This run uses the IHP SG13G2 PDK with a modified .lib file. The gates' delay, capacitance and power values were changed, so the results differ from those of the original IHP SG13G2. The other PDK files (.lef, .gds, wire RC) are unchanged.

## src/rtl/down_timer_pkg.sv

```systemverilog
// Shared definitions for the down_timer block: FSM state encoding and
// mode select constants.
package down_timer_pkg;

  typedef enum logic [1:0] {
    ST_IDLE = 2'd0,
    ST_RUN  = 2'd1,
    ST_DONE = 2'd2
  } state_t;

  localparam logic MODE_ONESHOT = 1'b0;
  localparam logic MODE_RELOAD  = 1'b1;

endpackage

```

## src/rtl/down_timer_tick_prescaler.sv

```systemverilog
// Divides clk into a one-cycle tick every PRESCALE enabled cycles.
// PRESCALE=1 degenerates to tick=en with no counter register.
module tick_prescaler #(
  parameter int unsigned PRESCALE = 1
) (
  input  logic clk,
  input  logic rst_n,
  input  logic en,
  input  logic clr,
  output logic tick
);

  generate
    if (PRESCALE <= 1) begin : g_direct
      logic unused_ok;
      assign unused_ok = &{1'b0, clk, rst_n, clr};
      assign tick      = en;
    end else begin : g_cnt
      localparam int unsigned CW = $clog2(PRESCALE);
      localparam logic [CW-1:0] LAST = CW'(PRESCALE - 1);

      logic [CW-1:0] cnt;

      assign tick = en & (cnt == LAST);

      always_ff @(posedge clk) begin
        if (!rst_n) begin
          cnt <= '0;
        end else if (clr) begin
          cnt <= '0;
        end else if (en) begin
          cnt <= tick ? '0 : cnt + 1'b1;
        end
      end
    end
  endgenerate

endmodule

```

## src/rtl/down_timer.sv

```systemverilog
// Loadable down-counting timer with prescaler, one-shot / auto-reload
// modes and a registered terminal-count pulse.
module down_timer
  import down_timer_pkg::*;
#(
  parameter int unsigned WIDTH    = 4,
  parameter int unsigned PRESCALE = 1
) (
  input  logic             clk,
  input  logic             rst_n,
  input  logic             load,
  input  logic [WIDTH-1:0] load_val,
  input  logic             start,
  input  logic             stop,
  input  logic             mode,
  output logic [WIDTH-1:0] count,
  output logic             running,
  output logic             tc,
  output logic             done
);

  state_t           state, state_n;
  logic [WIDTH-1:0] reload, reload_n;
  logic [WIDTH-1:0] count_n;
  logic             tc_n;
  logic             tick;

  // Any control event restarts the prescale phase; a tick coincident with
  // load/stop/start is never acted on because those branches win below.
  tick_prescaler #(
    .PRESCALE(PRESCALE)
  ) u_pre (
    .clk  (clk),
    .rst_n(rst_n),
    .en   (state == ST_RUN),
    .clr  (load | stop | start),
    .tick (tick)
  );

  always_comb begin
    state_n  = state;
    count_n  = count;
    reload_n = reload;
    tc_n     = 1'b0;

    if (load) begin
      count_n  = load_val;
      reload_n = load_val;
      if (start) begin
        state_n = (load_val != '0) ? ST_RUN : ST_IDLE;
      end else begin
        unique case (state)
          ST_RUN:  state_n = (load_val != '0) ? ST_RUN : ST_IDLE;
          default: state_n = ST_IDLE;
        endcase
      end
    end else if (stop) begin
      if (state == ST_RUN) begin
        state_n = ST_IDLE;
      end
    end else if (start) begin
      if (state != ST_RUN && count != '0) begin
        state_n = ST_RUN;
      end
    end else if (state == ST_RUN && tick) begin
      if (count > WIDTH'(1)) begin
        count_n = count - 1'b1;
      end else if (count == WIDTH'(1)) begin
        tc_n = 1'b1;
        if (mode == MODE_RELOAD) begin
          count_n = reload;
        end else begin
          count_n = '0;
          state_n = ST_DONE;
        end
      end
    end
  end

  always_ff @(posedge clk) begin
    if (!rst_n) begin
      state  <= ST_IDLE;
      count  <= '0;
      reload <= '0;
      tc     <= 1'b0;
    end else begin
      state  <= state_n;
      count  <= count_n;
      reload <= reload_n;
      tc     <= tc_n;
    end
  end

  assign running = (state == ST_RUN);
  assign done    = (state == ST_DONE);

endmodule

```

## config.mk

```make
export PLATFORM = ihp-sg13g2
export DESIGN_NAME = down_timer
export DESIGN_NICKNAME = d
export VERILOG_FILES = /design/src/rtl/down_timer_pkg.sv /design/src/rtl/down_timer_tick_prescaler.sv /design/src/rtl/down_timer.sv
export SDC_FILE = /design/constraint.sdc
export NUM_CORES = 1
export LEC_CHECK = 0
export BUFFER_PORTS_ARGS = -buffer_cell sg13g2_buf_2
export CORE_AREA = 25 25 88 91
export CTS_CLUSTER_DIAMETER = 30
export CTS_CLUSTER_SIZE = 7
export DETAILED_ROUTE_END_ITERATION = 8
export DIE_AREA = 0 0 113 116
export LIB_FILES = /design/modified/sg13g2_stdcell_typ_1p20V_25C.lib
export SLEW_MARGIN = 20
export SYNTH_ARGS = -nofsm -noshare
export SYNTH_HDL_FRONTEND = slang
export SYNTH_SLANG_ARGS = --single-unit
```

## constraint.sdc

```tcl
create_clock -name clk -period 1.8 [get_ports clk]
set_input_delay 0.36 -clock clk [delete_from_list [all_inputs] [get_ports clk]]
set_output_delay 0.36 -clock clk [all_outputs]
set_load 0.02 [all_outputs]
```

## ihp-sg13g2_excerpts/config.mk

```make
# From ihp-sg13g2/config.mk (excerpt)
# A value set with ?= is a default, which the design's own settings replace.
export DONT_USE_CELLS += \
sg13g2_lgcp_1 \
sg13g2_sighold \
sg13g2_slgcp_1 \
sg13g2_dfrbp_2
export CORE_MARGIN ?= 17.5
export PLACE_DENSITY ?= 0.65
export MIN_ROUTING_LAYER    ?= Metal2
export MAX_ROUTING_LAYER    ?= Metal5
```

## ihp-sg13g2_excerpts/tech.lef

```lef
# From ihp-sg13g2/lef/sg13g2_tech.lef (excerpt)
LAYER Metal1
  TYPE ROUTING ;
  DIRECTION HORIZONTAL ;
  PITCH 0.42 ;
  WIDTH 0.16 ;
END Metal1
LAYER Metal2
  TYPE ROUTING ;
  DIRECTION VERTICAL ;
  PITCH 0.48 ;
  WIDTH 0.20 ;
END Metal2
LAYER Metal3
  TYPE ROUTING ;
  DIRECTION HORIZONTAL ;
  PITCH 0.42 ;
  WIDTH 0.20 ;
END Metal3
LAYER Metal4
  TYPE ROUTING ;
  DIRECTION VERTICAL ;
  PITCH 0.48 ;
  WIDTH 0.20 ;
END Metal4
LAYER Metal5
  TYPE ROUTING ;
  DIRECTION HORIZONTAL ;
  PITCH 0.42 ;
  WIDTH 0.20 ;
END Metal5
# From ihp-sg13g2/lef/sg13g2_stdcell.lef (excerpt)
SITE CoreSite
  CLASS CORE ;
  SIZE 0.48 BY 3.78 ;
END CoreSite
```

## ihp-sg13g2_excerpts/setRC.tcl

```tcl
# From ihp-sg13g2/setRC.tcl (excerpt)
# Resistance in kohm and capacitance in pF, per um of wire. Final timing uses extracted values instead.
set_layer_rc -layer Metal2 -resistance 2.53519E-03 -capacitance 1.69121E-04
set_layer_rc -layer Metal3 -resistance 1.54329E-03 -capacitance 1.82832E-04
set_layer_rc -layer Metal4 -resistance 6.31424E-04 -capacitance 1.66454E-04
set_layer_rc -layer Metal5 -resistance 6.84051E-04 -capacitance 8.57431E-05
set_wire_rc -signal -resistance 2.07259E-03 -capacitance 1.73072E-04
set_wire_rc -clock -resistance 2.48603E-03 -capacitance 1.44812E-04
```

## ihp-sg13g2_excerpts/modified/cells.lib

```liberty
/* modified .lib (not the original values) */
/* Excerpt of the modified library that the flow read. It holds, for a selection of cell families,
   the type with the most total area after synthesis of run 1. It also covers part of the worst
   setup path after synthesis of run 1. Some of that path's arcs have their delay table, with only
   the index points near the path's slews and loads. Where several tables fit an arc's edges, the
   slowest sets its delay; tables that set no delay on this path are left out. The other tables are
   samples, cut to their first index points. Everything else is left out. */
/* /design/modified/sg13g2_stdcell_typ_1p20V_25C.lib (modified) */
library (sg13g2_stdcell_typ_1p20V_25C) {
  delay_model : table_lookup;
  capacitive_load_unit (1,pf);
  leakage_power_unit : "1pW";
  time_unit : "1ns";
  voltage_unit : "1V";
  nom_voltage : 1.2;
  power_lut_template (POWER_7x7ds1) {
    variable_1 : input_transition_time;
    variable_2 : total_output_net_capacitance;
  }
  lu_table_template (TIMING_DELAY_7x7ds1) {
    variable_1 : input_net_transition;
    variable_2 : total_output_net_capacitance;
  }
  power_lut_template (passive_POWER_7x1ds1) {
    variable_1 : input_transition_time;
  }
  cell (sg13g2_a21oi_1) {
    area : 9.072;
    cell_leakage_power : 157.978;
    pin (Y) {
      direction : "output";
      function : "!((A1*A2)+B1)";
      timing () {
        related_pin : "A1";
        timing_sense : negative_unate;
        timing_type : combinational;
        cell_rise (TIMING_DELAY_7x7ds1) {
          index_1 ("0.0186, 0.0966, 0.174");
          index_2 ("0.001, 0.0234, 0.039");
          values ( \
            "0.0431574, 0.164407, 0.247237", \
            "0.066836, 0.194269, 0.277489", \
            "0.0797977, 0.219376, 0.303655" \
          );
        }
      }
      internal_power () {
        related_pin : "B1";
        rise_power (POWER_7x7ds1) {
          index_1 ("0.0186, 0.0966, 0.174");
          index_2 ("0.001, 0.0234, 0.039");
          values ( \
            "0.00302055, 0.00362321, 0.00356762", \
            "0.00294049, 0.00328801, 0.00335271", \
            "0.0031479, 0.00318491, 0.00326505" \
          );
        }
      }
    }
    pin (A1) {
      direction : "input";
      capacitance : 0.00349615;
    }
    pin (A2) {
      direction : "input";
      capacitance : 0.00353741;
    }
    pin (B1) {
      direction : "input";
      capacitance : 0.00333882;
    }
  }
  cell (sg13g2_and4_1) {
    area : 14.5152;
    cell_leakage_power : 203.558;
    pin (X) {
      direction : "output";
      function : "(A*B*C*D)";
      timing () {
        related_pin : "A";
        timing_sense : positive_unate;
        timing_type : combinational;
        cell_rise (TIMING_DELAY_7x7ds1) {
          index_1 ("0.0186, 0.0966");
          index_2 ("0.001, 0.0234");
          values ( \
            "0.145642, 0.251712", \
            "0.184141, 0.291089" \
          );
        }
      }
    }
    pin (A) {
      direction : "input";
      capacitance : 0.00246456;
    }
    pin (B) {
      direction : "input";
      capacitance : 0.00259562;
    }
    pin (C) {
      direction : "input";
      capacitance : 0.00259084;
    }
    pin (D) {
      direction : "input";
      capacitance : 0.00259912;
    }
  }
  cell (sg13g2_buf_2) {
    area : 9.072;
    cell_leakage_power : 444.785;
    pin (X) {
      direction : "output";
      function : "A";
      timing () {
        related_pin : "A";
        timing_sense : positive_unate;
        timing_type : combinational;
        cell_rise (TIMING_DELAY_7x7ds1) {
          index_1 ("0.0186, 0.0966, 0.174");
          index_2 ("0.001, 0.0468");
          values ( \
            "0.0790563, 0.177945", \
            "0.131847, 0.232259", \
            "0.166004, 0.268505" \
          );
        }
      }
    }
    pin (A) {
      direction : "input";
      capacitance : 0.00288119;
    }
  }
  cell (sg13g2_dfrbpq_1) {
    area : 48.9888;
    cell_leakage_power : 1194.61;
    pin (Q) {
      direction : "output";
      function : "IQ";
      timing () {
        related_pin : "CLK";
        timing_sense : non_unate;
        timing_type : rising_edge;
        cell_rise (TIMING_DELAY_7x7ds1) {
          index_1 ("0.0186, 0.0966, 0.174");
          index_2 ("0.001, 0.0234, 0.039");
          values ( \
            "0.176633, 0.250358, 0.299305", \
            "0.219088, 0.293463, 0.342541", \
            "0.248094, 0.322332, 0.371398" \
          );
        }
      }
    }
    pin (CLK) {
      direction : "input";
      capacitance : 0.00304665;
      internal_power () {
        rise_power (passive_POWER_7x1ds1) {
          index_1 ("0.0186, 0.0966, 0.174");
          values ( \
            "0.010384, 0.0100209, 0.0100457" \
          );
        }
      }
    }
    pin (D) {
      direction : "input";
      capacitance : 0.00156158;
    }
    pin (RESET_B) {
      direction : "input";
      capacitance : 0.00559533;
    }
    ff (IQ,IQN) {
      clear : "RESET_B'";
      clocked_on : "CLK";
      next_state : "D";
    }
  }
  cell (sg13g2_inv_1) {
    area : 5.4432;
    cell_leakage_power : 100.175;
    pin (Y) {
      direction : "output";
      function : "!(A)";
      timing () {
        related_pin : "A";
        timing_sense : negative_unate;
        timing_type : combinational;
        cell_rise (TIMING_DELAY_7x7ds1) {
          index_1 ("0.0186, 0.0966, 0.174");
          index_2 ("0.001, 0.0234");
          values ( \
            "0.0234438, 0.0967825", \
            "0.0454101, 0.145212", \
            "0.0563836, 0.183574" \
          );
        }
      }
    }
    pin (A) {
      direction : "input";
      capacitance : 0.00275275;
    }
  }
  cell (sg13g2_mux2_1) {
    area : 18.144;
    cell_leakage_power : 677.432;
    pin (X) {
      direction : "output";
      function : "(!S*A0)+(S*A1)";
      timing () {
        related_pin : "A0";
        timing_sense : positive_unate;
        timing_type : combinational;
        cell_rise (TIMING_DELAY_7x7ds1) {
          index_1 ("0.0186, 0.0966, 0.174");
          index_2 ("0.001, 0.0234");
          values ( \
            "0.0816506, 0.154637", \
            "0.118354, 0.191684", \
            "0.14333, 0.217583" \
          );
        }
      }
    }
    pin (A0) {
      direction : "input";
      capacitance : 0.00283616;
    }
    pin (A1) {
      direction : "input";
      capacitance : 0.0029423;
    }
    pin (S) {
      direction : "input";
      capacitance : 0.00515132;
    }
  }
  cell (sg13g2_nand2_1) {
    area : 7.2576;
    cell_leakage_power : 129.993;
    pin (Y) {
      direction : "output";
      function : "!(A*B)";
    }
    pin (A) {
      direction : "input";
      capacitance : 0.0034054;
    }
    pin (B) {
      direction : "input";
      capacitance : 0.00351418;
    }
  }
  cell (sg13g2_nand3_1) {
    area : 9.072;
    pin (Y) {
      direction : "output";
      function : "!(A*B*C)";
      timing () {
        related_pin : "C";
        timing_sense : negative_unate;
        timing_type : combinational;
        cell_rise (TIMING_DELAY_7x7ds1) {
          index_1 ("0.0186, 0.0966");
          index_2 ("0.001, 0.0234, 0.039");
          values ( \
            "0.0263647, 0.080551, 0.11713", \
            "0.051873, 0.117257, 0.154598" \
          );
        }
      }
    }
    pin (A) {
      direction : "input";
      capacitance : 0.00339813;
    }
    pin (B) {
      direction : "input";
      capacitance : 0.0035512;
    }
    pin (C) {
      direction : "input";
      capacitance : 0.00351542;
    }
  }
  cell (sg13g2_nor4_2) {
    area : 21.7728;
    cell_leakage_power : 267.377;
    pin (Y) {
      direction : "output";
      function : "!(A+B+C+D)";
      timing () {
        related_pin : "A";
        timing_sense : negative_unate;
        timing_type : combinational;
        cell_rise (TIMING_DELAY_7x7ds1) {
          index_1 ("0.0186, 0.0966, 0.174");
          index_2 ("0.001, 0.0468");
          values ( \
            "0.105644, 0.366808", \
            "0.129827, 0.391514", \
            "0.145648, 0.410071" \
          );
        }
      }
    }
    pin (A) {
      direction : "input";
      capacitance : 0.00558611;
    }
    pin (B) {
      direction : "input";
      capacitance : 0.00554565;
    }
    pin (C) {
      direction : "input";
      capacitance : 0.0055019;
    }
    pin (D) {
      direction : "input";
      capacitance : 0.00536795;
    }
  }
  cell (sg13g2_o21ai_1) {
    area : 9.072;
    cell_leakage_power : 211.489;
    pin (Y) {
      direction : "output";
      function : "!((A1+A2)*B1)";
      timing () {
        related_pin : "A2";
        timing_sense : negative_unate;
        timing_type : combinational;
        cell_fall (TIMING_DELAY_7x7ds1) {
          index_1 ("0.0966, 0.174");
          index_2 ("0.001, 0.0234");
          values ( \
            "0.0863405, 0.232863", \
            "0.103874, 0.27276" \
          );
        }
      }
      timing () {
        related_pin : "B1";
        timing_sense : negative_unate;
        timing_type : combinational;
        when : "(!A1 * A2)";
        cell_rise (TIMING_DELAY_7x7ds1) {
          index_1 ("0.0186, 0.0966, 0.174");
          index_2 ("0.001, 0.0234");
          values ( \
            "0.0361716, 0.143331", \
            "0.068989, 0.203213", \
            "0.086267, 0.253161" \
          );
        }
        cell_fall (TIMING_DELAY_7x7ds1) {
          index_1 ("0.0186, 0.0966, 0.174");
          index_2 ("0.001, 0.0234, 0.039");
          values ( \
            "0.0421348, 0.173081, 0.261765", \
            "0.0708198, 0.227569, 0.317588", \
            "0.086052, 0.274148, 0.370273" \
          );
        }
      }
      internal_power () {
        related_pin : "B1";
        rise_power (POWER_7x7ds1) {
          index_1 ("0.0186, 0.0966");
          index_2 ("0.001, 0.0234, 0.039");
          values ( \
            "0.00146722, 0.00191215, 0.00190555", \
            "0.00133435, 0.00170767, 0.00174143" \
          );
        }
      }
    }
    pin (A1) {
      direction : "input";
      capacitance : 0.00306811;
    }
    pin (A2) {
      direction : "input";
      capacitance : 0.00303995;
    }
    pin (B1) {
      direction : "input";
      capacitance : 0.00292076;
    }
  }
  cell (sg13g2_or4_1) {
    area : 14.5152;
    cell_leakage_power : 299.103;
    pin (X) {
      direction : "output";
      function : "(A+B+C+D)";
      timing () {
        related_pin : "A";
        timing_sense : positive_unate;
        timing_type : combinational;
        cell_fall (TIMING_DELAY_7x7ds1) {
          index_1 ("0.0186, 0.0966");
          index_2 ("0.001, 0.0234");
          values ( \
            "0.257128, 0.377143", \
            "0.293264, 0.413249" \
          );
        }
      }
    }
    pin (A) {
      direction : "input";
      capacitance : 0.00258785;
    }
    pin (B) {
      direction : "input";
      capacitance : 0.00249715;
    }
    pin (C) {
      direction : "input";
      capacitance : 0.00246439;
    }
    pin (D) {
      direction : "input";
      capacitance : 0.00238229;
    }
  }
  cell (sg13g2_tiehi) {
    area : 7.2576;
    cell_leakage_power : 77.8086;
    pin (L_HI) {
      direction : "output";
      function : "1";
    }
  }
}
```

(results with the modified .lib)
=== Word level (Yosys, flattened, before mapping) ===
Index checks and enable logic that the tools add are counted.

* Register bits after elaboration: 11
* Output and inout port bits: 7

* Multiplexer cells: 20
* Equal/unequal tests: 10
* Reductions and logical operators: 10
* $add $sub $neg: 1
* $lt $le $gt $ge: 1
* Bitwise logic cells: 2

{| class="wikitable"
|+ Operators by type and width
! kind !! count
|-
| $mux W4 || 7
|-
| $mux W2 || 9
|-
| $reduce_bool A4 Y1 || 3
|-
| $ne A4 B4 Y1 const B || 2
|-
| $reduce_and A6 Y1 || 1
|-
| $reduce_bool A3 Y1 || 2
|-
| $reduce_or A6 Y1 || 1
|-
| $eq A4 B1 Y1 const B || 1
|-
| $gt A4 B1 Y1 const B || 1
|-
| $mux W1 || 4
|-
| $ne A2 B2 Y1 const B || 2
|-
| $ne A4 B2 Y1 const B || 1
|-
| $reduce_and A4 Y1 || 1
|-
| $sub A4 B1 Y4 const B || 1
|-
| $ne A3 B2 Y1 const B || 1
|-
| $eq A2 B1 Y1 const B || 1
|-
| $eq A2 B2 Y1 const B || 1
|-
| $ne A2 B1 Y1 const B || 1
|-
| $not A1 Y1 || 2
|-
| $reduce_bool A2 Y1 || 1
|-
| $logic_and A1 B1 Y1 || 1
|}

=== Longest topological paths before layout ===
Gate-level depths: netlist of run 1.

* Word-level depth: 7
* Gate-level depth with buffers: 6

=== Cells and area by module ===
Synthesis of run 1 repeated with hierarchy kept, for this count alone.

* Cell total of the unflattened synthesis: 87
* Area, all modules: 1,284.5 µm²

{| class="wikitable"
|+ By module, submodules not included
! module !! area each (µm²) !! times used !! sequential area each (µm²) !! cells an instance
|-
| down_timer || 1,277.3 || 1 || 538.9 || 86
|-
| tick_prescaler || 7.3 || 1 || 0.0 || 1
|}

=== Least setup slack after synthesis of run 1 ===
Ideal clock, no wire load.

* Path type: input-to-reg
* From: input load_val[2]
* To: register state[0]
* Data required time: 1.648 ns
* Stages: 5
* Library setup time: 0.152 ns
* Path slack: 0.760 ns
* Arrival: 0.888 ns
* Cells stage by stage: or4_1 > o21ai_1 > o21ai_1 > nand3_1 > o21ai_1

* Word-level cells in the longest chain between the ends: 5

{| class="wikitable"
|+ Ends and longest elaborated chain
! element !! RTL line !! text
|-
| from (decl) || down_timer.sv:12 || <nowiki>input logic [WIDTH-1:0] load_val,</nowiki>
|-
| $reduce_bool A4 Y1 (*) || down_timer.sv:50, down_timer.sv:53 ||
|-
| $mux W1 (*) || down_timer.sv:50, down_timer.sv:53 ||
|-
| $mux W1 || down_timer.sv:52 || <nowiki>unique case (state)</nowiki>
|-
| $mux W1 (*) || down_timer.sv:49 || <nowiki>if (start) begin</nowiki>
|-
| $mux W2 (*) || down_timer.sv:46 || <nowiki>if (load) begin</nowiki>
|-
| to (signal assigned) || down_timer.sv:87 || <nowiki>state <= state_n;</nowiki>
|-
| to (decl) || down_timer.sv:22 || <nowiki>state_t state, state_n;</nowiki>
|}

Every way passes the cells marked *; elsewhere a longest branch is shown, timed or not.
A chain may end at the register's enable or synchronous reset.

=== Worst setup path in the final report of run 1 ===
* From: register count[0]
* To: output count[0]

{| class="wikitable"
|+ RTL lines
! element !! RTL line !! text
|-
| from (decl) || down_timer.sv:16 || <nowiki>output logic [WIDTH-1:0] count,</nowiki>
|-
| from (signal assigned) || down_timer.sv:88 || <nowiki>count <= count_n;</nowiki>
|}

No word-level cell between the ends.

=== The excerpt's cells in the synthesized netlist of run 1 ===
{| class="wikitable"
|+ Cells by type
! cell type !! count !! area of all instances (µm²)
|-
| dfrbpq_1 || 11 || 538.9
|-
| a21oi_1 || 11 || 99.8
|-
| o21ai_1 || 11 || 99.8
|-
| nand2_1 || 10 || 72.6
|-
| nor4_2 || 2 || 43.5
|-
| and4_1 || 2 || 29.0
|-
| inv_1 || 5 || 27.2
|-
| mux2_1 || 1 || 18.1
|-
| nand3_1 || 2 || 18.1
|-
| or4_1 || 1 || 14.5
|-
| buf_2 || 1 || 9.1
|-
| tiehi || 1 || 7.3
|-
| types not in the excerpt (13) || 25 || 264.9
|-
| all cells || 83 || 1,242.8
|}

=== Worst setup path after synthesis of run 1, arc by arc ===
Ideal clock, no wire load.

* Path type: input-to-reg
* Arrival at the input port: 0.3600 ns

{| class="wikitable"
|+ Arc by arc
! cell type !! arc !! edge in and out !! input transition (ns) !! fanout !! load capacitance (pF) !! arc delay (ns) !! arrival at the output (ns)
|-
| or4_1 || A->X || fall->fall || 0.0000 || 1 || 0.0028 || 0.2584 || 0.6184
|-
| o21ai_1 || B1->Y || fall->rise || 0.0573 || 1 || 0.0032 || 0.0644 || 0.6827
|-
| o21ai_1 || A2->Y || rise->fall || 0.0998 || 1 || 0.0034 || 0.1027 || 0.7854
|-
| nand3_1 || C->Y || fall->rise || 0.0744 || 1 || 0.0030 || 0.0502 || 0.8356
|-
| o21ai_1 || B1->Y || rise->fall || 0.0383 || 1 || 0.0016 || 0.0529 || 0.8885
|}

* Arrival: 0.8885 ns
* Data required time: 1.6480 ns
* Path slack: 0.7596 ns

(results with the modified .lib)
==> results of run 1 <==
-- cell families (layout without fill, tap and decap cells) --
| kind of cell | count (synthesis) | in the layout | share of synthesized area, % |
|---|---|---|---|
| simple gates | 37 | 37 | 30.5 |
| compound gates | 26 | 26 | 20.3 |
| flops | 11 | 11 | 43.4 |
| buf+inv | 7 | 30 | 3.80 |
| other cells | 1 | 11 | 0.584 |
| mux | 1 | 1 | 1.46 |
-- synthesized netlist by cell type --
cell      number
o21ai_1       11
buf_2          1
nor2b_1        4
a22oi_1        1
dfrbpq_1      11
nor2_1         4
a21oi_1       11
nor4_2         2
or3_1          1
tiehi          1
nand2b_2       1
inv_1          5
a221oi_1       2
nand2b_1       2
and2_1         1
or4_1          1
nand3b_1       1
nand3_1        2
a21o_1         1
nor3_2         2
nand2_1       10
and4_1         2
nor3_1         4
inv_4          1
mux2_1         1
-- final cells by class --
class | count | area (µm²)
fillers | 267 | 2490
inverters | 6 | 38.1
repair buffers | 20 | 174
tie cells | 11 | 79.8
flip-flops and latches | 11 | 539
clock buffers | 4 | 36.3
multi-input cells | 64 | 650
-- metal layers --
layer / wire (µm) / GRT usage, %
Metal2: 1310 / 6.54
Metal3: 1070 / 4.73
Metal4: 66 / 0
Metal5: 0 / 0
-- worst max-delay path: stages (launching register included) --
cell and delay [ps]:
dfrbpq_1 280, buf_1 230, buf_2 220
-- sequential cells by signal, summed over array words and instances, names as in the netlist --
| signal | cells |
|---|---|
| count | 4 |
| reload | 4 |
| state | 2 |
| tc | 1 |
-- placed cells by master (no fill, tap or decap), types with 2 or more instances in the layout --
cell      instances
buf_1             4
nand2b_1          2
nand3_1           2
tiehi            11
buf_2            20
and4_1            2
a21oi_1          11
nor3_1            4
nor2_1            4
nand2_1          10
nor3_2            2
o21ai_1          11
inv_1             5
nor4_2            2
nor2b_1           4
a221oi_1          2
dfrbpq_1         11
-- worst max path at each step --
stage	from	slack (ps)	endpoint
floorplan	load_val[2]	760	state[0]
global placement	load	520	state[0]
detailed placement	load	500	state[0]
CTS	count[0]	450	count[0]
global route	count[0]	380	count[0]
finish	count[0]	450	count[0]
-- metrics by stage --
step                worst slack [ps]  utilization, %
floorplan                        760               -
global placement                 525            36.9
detailed placement               495            36.9
CTS                              453            37.8
global route                     376            37.8
finish                           450            37.8
-- power by group --
| group | total, mW | internal (mW) | switching (mW) |
|---|---|---|---|
| combinational | 0.0742 | 0.0283 | 0.0458 |
| sequential | 0.328 | 0.320 | 0.00813 |
| clock | 0.0980 | 0.0403 | 0.0575 |
| total | 0.501 | 0.389 | 0.111 |
==> results_dict.tcl, run 1 <==
set metrics [dict create \
    ctsLongestPathBuffers 2 \
    holdWs_ps 291 \
    status "finished clean" \
    viasPerCell 5.78 \
    hold_class "in2reg" \
    cap_violations 0 \
    drive_above_1_share_pct 22.4 \
    cts_resized 0 \
    die_width_um 113 \
    placed_area_um2 1480 \
    die_area_um2 13100 \
    grt_setup_unrepaired "false" \
    place_inst 112 \
    grt_pass1_vias 730 \
    synth_cell_type_count 25 \
    required_ps 1440 \
    tap_cells 0 \
    drt-pass1-iter-count 4 \
    min_from "load_val[2]" \
    syn_avg_cell_area_um2 15.0 \
    clkLatencyLatePin_ps 260 \
    grt_max_degree 9 \
    finClkSkew_ps 24.5 \
    drv_slew 0 \
    post-dp-hpwl_um 2030 \
    grt_first_pass_wirelength_um 4030 \
    hold_path_depth 3 \
    r2r_slack_ps 680 \
    clk_pin_slew_ps 120 \
    ios 17 \
    reg2reg_to "state[0]" \
    synth_area_leaders "dfrbpq_1, a21oi_1, o21ai_1, nand2_1, nor4_2" \
    diodes 0 \
    cts_tree "done" \
    ys_seq_elements 11 \
    rows 17 \
    via_count 670 \
    fin_cells 116 \
    tightest_slew_ps 199 \
    r2r.worst_path.cells 4 \
    drc_errors 0 \
    startpoint_type "flop" \
    hold_end "reload[2]" \
    critPathArrivalTime_ps 990 \
    synthCells 83 \
    cts_sinks 11 \
    yosys.area.top_type "dfrbpq_1" \
    hold_violations 0 \
    fin_crit_sh_pct 75.0 \
    synth_top_area_share_pct 43.4 \
    power_mw 0.501 \
    synth_area_um2 1240 \
    hold_buffers 0 \
    reg2reg_from "count[1]" \
    fin_area_um2 1520 \
    ir_drop_mv 2.57 \
    leakagePower_nw 226 \
    min_period_ps 1350 \
    io_buffers 16 \
    cts-root-buf "buf_2" \
    critPathCaptureType "output pin" \
    ant_nets 0 \
    setup_tns_ps 0 \
    worstPathMaxFanout 6 \
    postCtsSetupBuffers 0 \
    yosysSeqAreaShare_pct 43.4 \
    fp.coreArea_um2 4010 \
    drv_fanout 0 \
    max-slew-margin-rel_pct 92.1 \
    cts_made_buffers 3 \
    die_h_um 116 \
    post_drt_wl_per_cell_um 21.1 \
    wl_um 2440 \
    gp_congestion 0.487 \
    antenna_found_initial 0 \
    grt_usage_pct 2.78 \
    timing.fmax_ghz 0.741 \
    ys.warnings.count 1 \
    grt-ovfl-total 0 \
    crit_type "reg2out" \
    finalSetupViolCount 0 \
    powerDensity_nw_per_um2 330 \
    start_util_pct 31.0 \
    fin_nets 127 \
    area_growth_pct 22.0 \
    htreeDepth 1 \
    drt_iter0_drc 64 \
]
No activity file was read; power rests on OpenSTA's default activity.
==> inputs of run 2 (changes only) <==
Clock period 1.8 ns to 1.3 ns, I/O delays scaled along.
(results with the modified .lib)
==> run 2 against run 1 <==
Compared with the run above: non-clock buffer count decreased by 1; total power increased by 39%; core utilization decreased by 0.14 points; final area decreased by 0.36%; clock-buffer cell count unchanged; sequential share of layout area increased by 0.13 points; hold slack got worse by 83 ps; register-to-register slack got worse by 520 ps; flip-flop and latch count unchanged; cell count decreased by 0.86%; global-route usage increased by 0.086 points; clock power increased by 40%; largest cell class unchanged; largest power group unchanged.
==> results_dict.tcl, run 2 (synthesized netlist as in run 1, its figures left out) <==
set metrics [dict create \
    drc_errors 0 \
    hold_class "in2reg" \
    fin_crit_sh_pct 87.9 \
    post_drt_wl_per_cell_um 23.2 \
    drv_slew 0 \
    slowest_delay_ps 310 \
    ios 17 \
    antenna_found_initial 0 \
    hold_buffers 0 \
    htreeDepth 1 \
    ant_nets 0 \
    grt_pass1_vias 688 \
    gp_congestion 0.480 \
    critPathBufInv 0 \
    fp.coreArea_um2 4010 \
    postCtsSetupBuffers 0 \
    ir_drop_mv 1.87 \
    critPathArrivalTime_ps 1250 \
    switching_share_pct 22.7 \
    die_area_um2 13100 \
    die_width_um 113 \
    wl_um 2670 \
    cts-root-buf "buf_2" \
    grt-ovfl-total 0 \
    status "finished clean" \
    die_h_um 116 \
    clkLatencyLatePin_ps 250 \
    area_growth_pct 21.6 \
    critPathCaptureType "flop" \
    worstPathMaxFanout 6 \
    start_util_pct 31.0 \
    rows 17 \
    ctsLongestPathBuffers 2 \
    startpoint_type "flop" \
    pwr-share-comb_pct 15.1 \
    cts_made_buffers 3 \
    drive_above_1_share_pct 23.5 \
    drt-pass1-iter-count 4 \
    finalSetupViolCount 0 \
    post-dp-hpwl_um 2080 \
    layout_commonest_cell "buf_2" \
    p_seq_share_pct 65.2 \
    cap_violations 0 \
    crit_slowest_cell "dfrbpq_1" \
    drv_fanout 0 \
    crit_family "simple AND/OR/NAND/NOR gates" \
    power.internal_mw 0.538 \
    finClkSkew_ps 0.989 \
    drt_iter0_drc 59 \
    cts_resized 0 \
    viasPerCell 5.94 \
    timing.fmax_ghz 0.875 \
    leakagePower_nw 221 \
    required_ps 1410 \
    setup_tns_ps 0 \
    clk_pin_slew_ps 100 \
    cts_sinks 11 \
    io_buffers 16 \
    tightest_slew_ps 239 \
    fin_nets 126 \
    grt_max_degree 9 \
    tap_cells 0 \
    cts_tree "done" \
    p_switching_mw 0.158 \
    power_frac_clock_pct 19.7 \
    diodes 0 \
    holdWs_ps 208 \
    path_cells "nor3_2 -> nor2b_1 -> a221oi_1 -> o21ai_1" \
    most-common-layout-cells "buf_2, a21oi_1, o21ai_1, dfrbpq_1, tiehi" \
    crit_type "reg2reg" \
    min_period_ps 1140 \
    max-slew-margin-rel_pct 90.5 \
    reg_top3 "count (4), reload (4), state (2)" \
    via_count 683 \
    grt_usage_pct 2.86 \
    grt_first_pass_wirelength_um 4130 \
    hold_violations 0 \
    grt_setup_unrepaired "false" \
    powerDensity_nw_per_um2 461 \
]
[run 2: cell count changes in the layout (fill, tap and decap cells not counted)]
cell   change
buf_1      -2
buf_2      +1
[run 2: power groups by stage]
stage | Clock, mW | Sequential [mW] | Combinational, mW
floorplan | 0 | 0.470 | 0.0591
global placement | 0 | 0.466 | 0.103
detailed placement | 0 | 0.466 | 0.103
CTS | 0.144 | 0.454 | 0.104
global route | 0.154 | 0.456 | 0.117
finish | 0.137 | 0.454 | 0.105
[run 2: path summary, 6_finish.rpt]
kind | start | endpoint | slack (ps) | cells past startpoint
setup reg to reg | count[1] | state[0] | 160 | 4
hold / removal | load_val[2] | reload[2] | 210 | 3
setup / recovery | count[1] | state[0] | 160 | 4
hold reg to reg | reload[2] | reload[2] | 350 | 2
[run 2: per-layer routing]
layer	track usage, %	routed length, µm	up-vias
Metal5	0	0	-
Metal4	0	115	0
Metal3	4.48	1120	22
Metal2	7.24	1430	303
Metal1	-	-	358
[run 2: stage by stage]
step	power, mW	instance area, µm²	util, %	setup slack [ps]	std cells
3_3_place_gp	0.569	1470	36.7	87.1	111
6_report	0.697	1510	37.7	157	115
2_1_floorplan	0.529	1320	-	285	93
3_5_place_dp	0.570	1470	36.7	86.9	111
4_1_cts	0.703	1510	37.6	47.3	115
5_1_grt	0.727	1510	37.7	63.9	115
[run 2: worst register-to-register path, delay by kind of cell, from the launching register on]
family | cells | stage delay (ps)
flops | 1 | 310
simple gates | 2 | 400
compound gates | 2 | 300
[run 2: cell type report]
cell class	count	area, µm²
Sequential cell	11	539
Tie cell	11	79.8
Fill cell	286	2500
Multi-Input combinational cell	64	650
Inverter	6	38.1
Clock buffer	4	36.3
Timing Repair Buffer	19	169
==> inputs of run 3 (changes only) <==
Settings changed: PLACE_DENSITY_LB_ADDON set to 0.05.
Clock period 1.3 ns to 0.93 ns, I/O delays scaled along.
(results with the modified .lib)
==> run 3 against run 2 <==
Compared with the run above: hold slack gained 6.5 ps; clock skew rose by 11 ps; the run now ends with negative setup slack unresolved; final area increased by 27%; highest routed layer unchanged.
==> results_dict.tcl, run 3 (synthesized netlist as in run 1, its figures left out) <==
set metrics [dict create \
    start_util_pct 31.0 \
    violations "negative setup slack" \
    ant_nets 0 \
    io_buffers 16 \
    area_growth_pct 54.2 \
    worstPathMaxFanout 4 \
    crit_type "reg2reg" \
    drv_fanout 0 \
    startpoint_type "flop" \
    ir_drop_mv 3.72 \
    drc_errors 0 \
    post-place-ws_ps -199 \
    grt_pass1_vias 823 \
    reg_top3 "count (4), reload (4), state (2)" \
    rows 17 \
    powerDensity_nw_per_um2 546 \
    hold_violations 0 \
    wl_um 3010 \
    via_count 768 \
    max-slew-margin-rel_pct 90.6 \
    leakagePower_nw 208 \
    layout_commonest_cell "buf_1" \
    hold_buffers 0 \
    die_width_um 113 \
    finalSetupViolCount 9 \
    required_ps 1040 \
    cts-root-buf "buf_2" \
    diodes 0 \
    grt-ovfl-total 0 \
    cts_tree "done" \
    min_from "rst_n" \
    fin_crit_sh_pct 121 \
    gp_congestion 0.479 \
    cts_made_buffers 3 \
    ios 17 \
    clk_pin_slew_ps 100 \
    hold_class "in2reg" \
    viasPerCell 5.02 \
    critPathCaptureType "flop" \
    timing.fmax_ghz 0.890 \
    htreeDepth 1 \
    post-dp-hpwl_um 2420 \
    cts_sinks 11 \
    antenna_found_initial 0 \
    status "complete, but fails checks" \
    cap_violations 0 \
    grt_first_pass_wirelength_um 4860 \
    post_drt_wl_per_cell_um 19.7 \
    tightest_slew_ps 235 \
    finClkSkew_ps 11.9 \
    drt-pass1-iter-count 4 \
    clkLatencyLatePin_ps 250 \
    tap_cells 0 \
    critPathArrivalTime_ps 1240 \
    setup_ws_ps -194 \
    fp.coreArea_um2 4010 \
    drive_above_1_share_pct 26.1 \
    die_area_um2 13100 \
    ctsLongestPathBuffers 2 \
    reg2reg_from "state[1]" \
    most-common-layout-cells "buf_1, buf_2, o21ai_1, tiehi" \
    drt_iter0_drc 55 \
    grt_max_degree 9 \
    drv_slew 0 \
    die_h_um 116 \
    min_period_ps 1120 \
    cp-startpoint "state[1]" \
    fin_nets 164 \
    grt_usage_pct 3.35 \
    grt_setup_unrepaired "true" \
    setup_tns_ps -1250 \
]
-- run 3: changes by cell type in the layout (fill, tap and decap cells not counted), sizes merged --
cell  change
buf      +38
-- run 3: area by class of cell --
cell class                      count  area, µm²
Tie cell                           11       79.8
Sequential cell                    11        548
Timing Repair Buffer               57        559
Inverter                            6       38.1
Multi-Input combinational cell     64        655
Fill cell                         260       2090
Clock buffer                        4       36.3
-- run 3: stage by stage --
step           util (%)  power (mW)  area, µm²  hold slack [ps]  cells
2_1_floorplan         -       0.743       1320              289     93
3_3_place_gp       43.4       0.843       1740              315    142
3_5_place_dp       43.4       0.843       1740              316    142
4_1_cts            47.1        1.05       1890              197    151
5_1_grt            47.8        1.11       1920              192    153
6_report           47.8        1.05       1920              214    153
-- run 3: power by group --
part	internal, mW	switching [mW]	total (mW)
registers	0.624	0.0117	0.636
logic	0.108	0.117	0.224
clock network	0.0779	0.107	0.185
total	0.810	0.236	1.05
-- run 3: worst paths after layout --
path	cells past startpoint	to	slack [ps]
setup / recovery	6	count[1]	-190
hold / removal	2	count[3]	210
setup reg to reg	6	count[1]	-190
hold reg to reg	2	reload[2]	340
-- run 3: critical path, cell delays in order (launching register included) --
cell and delay, ps:
dfrbpq_2 250, nand2b_2 120, buf_1 130, nor3_2 100, and4_1 210, o21ai_1 100, a21oi_1 70
-- run 3: per-layer routing --
metal,GRT usage [%],routed length [µm]
Metal4,0,102
Metal2,8.61,1660
Metal3,5.12,1250
Metal5,0,0
-- run 3: timing repair --
item	in CTS	in global routing
resized for setup	7	4
setup buffers	5	2
endpoints found under the setup margin	11	11
pin swaps	2	5
